==> src/rtl/pc_seq_pkg.sv <==
// Shared definitions for the Hack CPU sequencer: FSM state encodings,
// instruction field positions and datapath widths.
package pc_seq_pkg;

    localparam int unsigned WORD_W = 16;
    localparam int unsigned CNT_W  = 16;

    // Hack C-instruction field positions
    localparam int unsigned INST_C = 15;
    localparam int unsigned DEST_A = 5;
    localparam int unsigned DEST_D = 4;
    localparam int unsigned DEST_M = 3;
    localparam int unsigned JLT    = 2;
    localparam int unsigned JEQ    = 1;
    localparam int unsigned JGT    = 0;

    typedef enum logic [2:0] {
        BOOT  = 3'd0,
        IDLE  = 3'd1,
        FETCH = 3'd2,
        EXEC  = 3'd3,
        MEM   = 3'd4,
        HALT  = 3'd5,
        ERROR = 3'd6
    } state_t;

endpackage

==> src/rtl/pc_seq_jump_cond.sv <==
// Hack jump condition: resolves the j[2:0] field against the ALU zr/ng flags.
module pc_seq_jump_cond
    import pc_seq_pkg::*;
(
    input  logic [2:0] j,
    input  logic       zr,
    input  logic       ng,
    output logic       take
);

    assign take = (j[JLT] & ng) | (j[JEQ] & zr) | (j[JGT] & ~ng & ~zr);

endmodule

==> src/rtl/pc_seq.sv <==
// Multi-cycle Hack CPU sequencer: instruction fetch, A/D/M write control,
// program counter control with jump resolution, halt-on-jump-to-self and timeouts.
module pc_seq
    import pc_seq_pkg::*;
#(
    parameter int unsigned TIMEOUT     = 255,
    parameter bit          HALT_DETECT = 1'b1
) (
    input  logic              clk,
    input  logic              reset,
    input  logic              run,
    output logic              rom_req,
    input  logic              rom_ack,
    input  logic [WORD_W-1:0] rom_data,
    output logic [WORD_W-1:0] ir,
    input  logic              alu_zr,
    input  logic              alu_ng,
    input  logic [WORD_W-1:0] pc_val,
    input  logic [WORD_W-1:0] a_val,
    output logic              a_load,
    output logic              d_load,
    output logic              mem_req,
    input  logic              mem_ack,
    output logic              pc_reset,
    output logic              pc_load,
    output logic              pc_inc,
    output logic              halted,
    output logic              error
);

    state_t             state_q;
    state_t             state_d;
    logic [WORD_W-1:0]  ir_q;
    logic [CNT_W-1:0]   wait_cnt;
    logic               take_q;
    logic               halt_q;
    logic               take_c;
    logic               halt_c;
    logic               timeout_c;
    logic               waiting_c;
    state_t             after_c;

    pc_seq_jump_cond u_jump_cond (
        .j    (ir_q[JLT:JGT]),
        .zr   (alu_zr),
        .ng   (alu_ng),
        .take (take_c)
    );

    // Jump-to-self check uses a_val as seen in EXEC, before any A load lands
    assign halt_c    = take_c & HALT_DETECT & (a_val == pc_val);
    assign timeout_c = (TIMEOUT != 0) && (wait_cnt == CNT_W'(TIMEOUT - 1));
    assign waiting_c = ((state_q == FETCH) && !rom_ack) || ((state_q == MEM) && !mem_ack);
    assign after_c   = run ? FETCH : IDLE;
    assign ir        = ir_q;

    always_ff @(posedge clk or negedge reset) begin
        if (!reset) begin
            state_q <= BOOT;
        end else begin
            state_q <= state_d;
        end
    end

    // Next state and control decode; handshake acks feed straight through to PC controls
    always_comb begin
        state_d  = state_q;
        rom_req  = 1'b0;
        mem_req  = 1'b0;
        a_load   = 1'b0;
        d_load   = 1'b0;
        pc_reset = 1'b0;
        pc_load  = 1'b0;
        pc_inc   = 1'b0;
        halted   = 1'b0;
        error    = 1'b0;
        case (state_q)
            BOOT: begin
                pc_reset = reset;
                state_d  = after_c;
            end
            IDLE: begin
                if (run) begin
                    state_d = FETCH;
                end
            end
            FETCH: begin
                rom_req = 1'b1;
                if (rom_ack) begin
                    state_d = EXEC;
                end else if (timeout_c) begin
                    state_d = ERROR;
                end
            end
            EXEC: begin
                if (!ir_q[INST_C]) begin
                    a_load  = 1'b1;
                    pc_inc  = 1'b1;
                    state_d = after_c;
                end else begin
                    a_load = ir_q[DEST_A];
                    d_load = ir_q[DEST_D];
                    if (ir_q[DEST_M]) begin
                        state_d = MEM;
                    end else if (halt_c) begin
                        state_d = HALT;
                    end else begin
                        pc_load = take_c;
                        pc_inc  = ~take_c;
                        state_d = after_c;
                    end
                end
            end
            MEM: begin
                mem_req = 1'b1;
                if (mem_ack) begin
                    if (halt_q) begin
                        state_d = HALT;
                    end else begin
                        pc_load = take_q;
                        pc_inc  = ~take_q;
                        state_d = after_c;
                    end
                end else if (timeout_c) begin
                    state_d = ERROR;
                end
            end
            HALT: begin
                halted = 1'b1;
            end
            ERROR: begin
                error = 1'b1;
            end
            default: begin
                state_d = BOOT;
            end
        endcase
    end

    always_ff @(posedge clk or negedge reset) begin
        if (!reset) begin
            ir_q <= '0;
        end else if ((state_q == FETCH) && rom_ack) begin
            ir_q <= rom_data;
        end
    end

    // Jump decision for M-writing instructions is frozen in EXEC for use in MEM
    always_ff @(posedge clk or negedge reset) begin
        if (!reset) begin
            take_q <= 1'b0;
            halt_q <= 1'b0;
        end else if (state_q == EXEC) begin
            take_q <= take_c;
            halt_q <= halt_c;
        end
    end

    always_ff @(posedge clk or negedge reset) begin
        if (!reset) begin
            wait_cnt <= '0;
        end else if ((state_d != state_q) && ((state_d == FETCH) || (state_d == MEM))) begin
            wait_cnt <= '0;
        end else if (waiting_c && (wait_cnt != '1)) begin
            wait_cnt <= wait_cnt + CNT_W'(1);
        end
    end

endmodule

==> config.mk <==
export PLATFORM = ihp-sg13g2
export DESIGN_NAME = pc_seq
export DESIGN_NICKNAME = d
export VERILOG_FILES = /design/src/rtl/pc_seq_pkg.sv /design/src/rtl/pc_seq_jump_cond.sv /design/src/rtl/pc_seq.sv
export SDC_FILE = /design/constraint.sdc
export NUM_CORES = 1
export LEC_CHECK = 0
export BUFFER_PORTS_ARGS = -buffer_cell sg13g2_buf_2
export CAP_MARGIN = 10
export CORE_UTILIZATION = 50
export CTS_CLUSTER_DIAMETER = 150
export DETAILED_ROUTE_END_ITERATION = 16
export PLACE_DENSITY = 0.79
export SLEW_MARGIN = 5
export SYNTH_ARGS = -nofsm -noshare
export SYNTH_HDL_FRONTEND = slang
export SYNTH_HIERARCHICAL = 1
export SYNTH_SLANG_ARGS = --single-unit
==> constraint.sdc <==
create_clock -name clk -period 1.78 [get_ports clk]
set_input_delay 0.178 -clock clk [delete_from_list [all_inputs] [get_ports clk]]
set_output_delay 0.178 -clock clk [all_outputs]
set_load 0.02 [all_outputs]
==> results of run 1 <==
[state kept, by name, summed over array words and instances, names as in the netlist]
| signal | cells |
|---|---|
| halt_q | 1 |
| take_q | 1 |
| ir | 16 |
| wait_cnt | 16 |
| state_q | 3 |
[repair_timing]
| item | CTS | global route |
|---|---|---|
| setup buffers | 0 | 5 |
| hold buffers | 0 | 0 |
| endpoints found under the setup margin | 0 | 6 |
[where the power goes]
group,switching [mW],internal [mW],total (mW)
combinational,0.685,0.495,1.18
sequential,0.118,1.47,1.59
clock,0.182,0.190,0.372
total,0.984,2.16,3.14
[cells in the final DEF (no fill, tap or decap)]
cell type and n:
nand4_1 10, buf_2 81, dfrbpq_1 37, nand2b_1 5, nand2_1 13, xnor2_1 10, and4_1 2, nand3b_1 2
nor2_1 11, mux2_1 14, buf_4 9, buf_1 24, nor4_1 2, nor4_2 3, nand3_1 7, nor2_2 1
a221oi_1 15, a21o_1 4, and3_1 2, xor2_1 17, nand2_2 1, a22oi_1 1, nor2b_1 6, nor3_1 6
or2_2 1, nor3_2 1, o21ai_1 16, a21oi_1 9, inv_1 20, and2_1 7
[final timing paths]
kind | slack, ns | endpoint | depth (start not counted)
max | 0.16 | wait_cnt[7]$_DFFE_PN0P_ | 8
min | 0.12 | ir[15]$_DFFE_PN0P_ | 3
max reg2reg | 0.16 | wait_cnt[7]$_DFFE_PN0P_ | 8
max in group asynchronous | 1.05 | ir[2]$_DFFE_PN0P_ | 3
min reg2reg | 0.31 | halt_q$_DFFE_PN0P_ | 2
min in group asynchronous | 0.19 | wait_cnt[15]$_DFFE_PN0P_ | 1
[per-stage QoR]
stage                     hold slack [ns]  util, %
final                               0.117     63.4
after global placement              0.288     61.0
after floorplan                     0.273        -
after global routing                0.100     63.4
after detailed placement            0.287     61.0
after CTS                           0.109     62.9
[critical path: cells and delay by family (launching register included)]
family / cells / cell delay [ns]
compound gates: 1 / 0.09
xor+xnor: 1 / 0.09
buf+inv: 1 / 0.12
flops: 1 / 0.21
mux: 1 / 0.14
simple gates: 4 / 0.82
[final cells by class]
class	count	area, µm²	area share (%)
clock buffer	9	131	2.67
clock inverter	3	16.3	0.334
inverter	17	92.5	1.89
multi-input combinational	166	1930	39.5
sequential	37	1810	37.0
timing repair buffer	105	909	18.6
[cell families (layout without fill, tap and decap cells)]
family	after synthesis	count (layout)
flip-flops	37	37
AO/OA/AOI/OAI	45	45
buffers and inverters	30	134
multiplexers	14	14
AND/OR/NAND/NOR	80	80
XOR/XNOR	27	27
[metal layers]
| metal | vias up | track usage (%) | part of all wire, % |
|---|---|---|---|
| Metal1 | 1058 | - | - |
| Metal2 | 912 | 20.7 | 53 |
| Metal3 | 43 | 12.3 | 45 |
| Metal4 | 0 | 0 | 2.8 |
| Metal5 | - | 0 | 0 |
==> impl_metrics.ini, run 1 <==
[status]
outcome = complete, no violations

[pwr]
fin_total_pwr_mw = 3.14
leakagePower_nw = 205
p_per_area_nw_per_um2 = 642
ir_worst_vdd_mv = 4.23

[clocking]
numCtsBuffers = 9
insertion_delay_ns = 0.22
cts_tree = done
htreeDepth = 3
cts_resized = 0
clock-root-buffer = buf_4
clkSlewWorstSetupHoldPaths_ns = 0.04
cts.sinks = 37
cts_max_path_buffers = 2

[timing]
relSlewSlack_pct = 89.2
timing_hold_violations_final = 0
slew_viol_final = 0
rsz0062_at_grt = no
final.setup.worst_slack_ns = 0.164
min_period_ns = 1.62
finClkSkew_ns = 0.00607
tns_ns = 0
worstMarginPinSlew_ns = 0.270
finalSetupViolations = 0
final.period_utilization_pct = 90.8
fanout_violations = 0
clock.fmax_mhz = 619

[min_path]
hp-class = in2reg
min_from = rom_data[15]

[run]
max_cap_violations = 0

[yosys]
synth-seq-cells = 37
synthMuxAreaShare_pct = 6.35
synth_comb_area_leader = simple AND/OR/NAND/NOR gates
synth_seq_area_share_pct = 45.3
syn_avg_cell_area_um2 = 17.2
netlist_area_um2 = 4000
yosys.area.top_type_share_pct = 45.3
synth_simple_gate_area_share_pct = 19.5
synth.most_common_cell = dfrbpq_1
synth_top_area_cell = dfrbpq_1
ys_types = 31
ys_warn_count = 4
syn_inst = 233
yosys-top-cells-area = dfrbpq_1 45%, mux2_1 6.3%, xor2_1 6.2%, a221oi_1 5.4%, o21ai_1 3.6%
synth_compound_area_share_pct = 12.6
ys.flop_type = dfrbpq_1
synth_nets = 288
synthXorXnorAreaFrac_pct = 9.79
ys_top_cells_by_count = 37 x dfrbpq_1, 17 x inv_1, 17 x xor2_1

[finish]
fillCellCount = 393
drive_above_1_share_pct = 28.8
syn2layout_area_growth_pct = 22.3
insertedDiodeCount = 0
final_area_um2 = 4890
fin_nets = 391
final_cells = 337

[worst_setup_path]
end_kind = flip-flop
startpoint_type = flip-flop
cp_cell_sequence = buf_1 > nor2b_1 > mux2_1 > and4_1 > nand4_1 > nor3_1 > xnor2_1 > a221oi_1
cp_data_required_time_ns = 1.85
max_stage_delay_ns = 0.28
slowest_stage = and4_1
timing.rr.start = state_q[2]$_DFF_PN0_
cp_max_fo = 7
critPathLaunch = state_q[2]$_DFF_PN0_
cp.arrival_ns = 1.69
criticalPathCategory = reg2reg

[detailed_routing]
wire_per_inst_um = 25.7
vias_per_cell = 5.97
drt-metal2-wl_mm = 4.55
drc = 0
antenna_left = 0
wirelength_mm = 8.66
drtIter0Drc = 135
first_pass_iters = 4
dr_wl_metal4_um = 241
vias = 2013
wl_metal3_mm = 3.87

[floorplan]
tap_cells = 0
pin_count = 80
die_h_um = 124
dieArea_um2 = 15500
rows = 23
die_x_um = 124
core_um2 = 7720
start_util_pct = 51.8

[global_routing]
grt.total_usage_pct = 7.98
grt_antenna_before_repair = 0
grt_pass1_wl_mm = 14.0
grt_pass1_vias = 2139
grt_start_max_net_pins = 9
grt_overflow = 0

[placement]
place_ws_ns = 0.158
dp_hpwl_mm = 6.94
port_buffers = 79
place_area_um2 = 4710
dp_cells = 320
place_congestion = 0.571
(Power assumes the default switching activity.)
==> run 2: changes to the inputs <==
--- a/config.mk
+++ b/config.mk
@@ -7,10 +7,10 @@
 export LEC_CHECK = 0
 export BUFFER_PORTS_ARGS = -buffer_cell sg13g2_buf_2
 export CAP_MARGIN = 10
-export CORE_UTILIZATION = 50
+export CORE_UTILIZATION = 40
 export CTS_CLUSTER_DIAMETER = 150
 export DETAILED_ROUTE_END_ITERATION = 16
-export PLACE_DENSITY = 0.79
+export PLACE_DENSITY = 0.65
 export SLEW_MARGIN = 5
 export SYNTH_ARGS = -nofsm -noshare
 export SYNTH_HDL_FRONTEND = slang
==> run 2 against run 1 <==
Net effect: sequential power about the same; count of clock-buffer cells in the layout unchanged; total power down 0.56%; fmax up 1.1%; core utilization down 14 points; wire length down 1.3%; critical path type unchanged; critical endpoint is now wait_cnt[4]$_DFFE_PN0P_; highest routed layer unchanged.
==> impl_metrics.ini, run 2 (synthesis results as in run 1) <==
[detailed_routing]
first_pass_iters = 4
drc = 0
wirelength_mm = 8.55
vias_per_cell = 5.86
antenna_left = 0
vias = 1951
drtIter0Drc = 144
wire_per_inst_um = 25.7

[timing]
relSlewSlack_pct = 88.9
final.period_utilization_pct = 89.8
slew_viol_final = 0
rsz0062_at_grt = no
worstMarginPinSlew_ns = 0.277
finClkSkew_ns = 0.00668
clock.fmax_mhz = 626
finalSetupViolations = 0
min_period_ns = 1.60
tns_ns = 0
fin_hold_ws_ns = 0.119
fanout_violations = 0
timing_hold_violations_final = 0
final.setup.worst_slack_ns = 0.182

[worst_setup_path]
cp.arrival_ns = 1.67
end_kind = flip-flop
regToRegSetupSlack_ns = 0.18
cp_max_fo = 4
reg2reg_depth = 7
endpoint = wait_cnt[4]$_DFFE_PN0P_
timing.rr.start = wait_cnt[4]$_DFFE_PN0P_
criticalPathCategory = reg2reg
startpoint_type = flip-flop
critPathLaunch = wait_cnt[4]$_DFFE_PN0P_
rr_endpoint = wait_cnt[4]$_DFFE_PN0P_
cp_data_required_time_ns = 1.85

[global_routing]
grt_pass1_wl_mm = 13.4
grt_pass1_vias = 2053
grt_start_max_net_pins = 9
grt_overflow = 0
grt.total_usage_pct = 6.63
grt_antenna_before_repair = 0

[placement]
port_buffers = 79
place_congestion = 0.584
place_ws_ns = 0.187
dp_hpwl_mm = 6.95

[clocking]
hold_buffers = 0
clock-root-buffer = buf_4
cts_tree = done
cts_setup_buffers = 0
clkSlewWorstSetupHoldPaths_ns = 0.04
cts_resized = 0
numCtsBuffers = 9
insertion_delay_ns = 0.22
cts.sinks = 37
htreeDepth = 3
cts_max_path_buffers = 2

[pwr]
p_clk_share_pct = 12.1
p_sw_share_pct = 31.2
leakagePower_nw = 329
internal-power_mw = 2.15
fin_total_pwr_mw = 3.12
ir_worst_vdd_mv = 4.60
p_per_area_nw_per_um2 = 642
power.switching_mw = 0.974
combPwrFrac_pct = 37.1
seqPwrFrac_pct = 50.7

[finish]
final_common_cell = buf_2
drive_above_1_share_pct = 28.5
fin_nets = 387
insertedDiodeCount = 0
final_cell_mix = 79 x buf_2, 37 x dfrbpq_1, 22 x buf_1
syn2layout_area_growth_pct = 21.4
post-route-util_pct = 49.8

[status]
outcome = complete, no violations

[min_path]
hp-class = in2reg

[floorplan]
tap_cells = 0
pin_count = 80
die_h_um = 135
die_x_um = 135
rows = 26
start_util_pct = 41.0
dieArea_um2 = 18200
core_um2 = 9770

[run]
max_cap_violations = 0
[run 2: cell count changes in the layout (fill, tap and decap cells not counted), sizes merged]
cell	delta
buf	-4
[run 2: worst min-delay path by stage]
stage                                   from            endpoint  slack, ns  cells past startpoint
after floorplan           halt_q$_DFFE_PN0P_  halt_q$_DFFE_PN0P_       0.27                      2
final                            rom_data[3]   ir[3]$_DFFE_PN0P_       0.12                      3
after detailed placement  take_q$_DFFE_PN0P_  take_q$_DFFE_PN0P_       0.30                      2
after global routing            rom_data[15]  ir[15]$_DFFE_PN0P_        0.1                      3
after CTS                       rom_data[15]  ir[15]$_DFFE_PN0P_       0.11                      3
after global placement    take_q$_DFFE_PN0P_  take_q$_DFFE_PN0P_       0.29                      2
[run 2: cell type report]
class / instances / area (µm²)
repair buffers: 101 / 876
inverters: 17 / 92.5
clock inverters: 3 / 16.3
clock buffers: 9 / 131
flip-flops and latches: 37 / 1810
multi-input cells: 166 / 1930
fillers: 577 / 4900
[run 2: power groups by stage]
stage | Clock, mW | Combinational, mW | Sequential (mW)
2_1_floorplan | 0 | 0.758 | 1.68
3_3_place_gp | 0 | 1.16 | 1.60
3_5_place_dp | 0 | 1.17 | 1.60
4_1_cts | 0.388 | 1.17 | 1.59
5_1_grt | 0.424 | 1.27 | 1.61
6_report | 0.379 | 1.16 | 1.58
[run 2: worst max-delay path, cell delays in order, from the launching register on]
cell      delay, ns
dfrbpq_1       0.21
nand4_1        0.28
nor4_2         0.25
nand4_1        0.30
buf_1          0.16
nand3_1        0.07
xor2_1         0.08
a221oi_1       0.10
[run 2: metrics by stage]
step,cells,area (µm²)
after floorplan,233,4000
after global placement,321,4710
after detailed placement,321,4710
after CTS,333,4860
after global routing,333,4860
final,333,4860
[run 2: metal layers]
metal | wire (µm) | track usage [%] | up-vias
Metal5 | 0 | 0 | -
Metal1 | - | - | 1053
Metal3 | 4330 | 11.5 | 23
Metal4 | 139 | 0 | 0
Metal2 | 4080 | 15.4 | 875
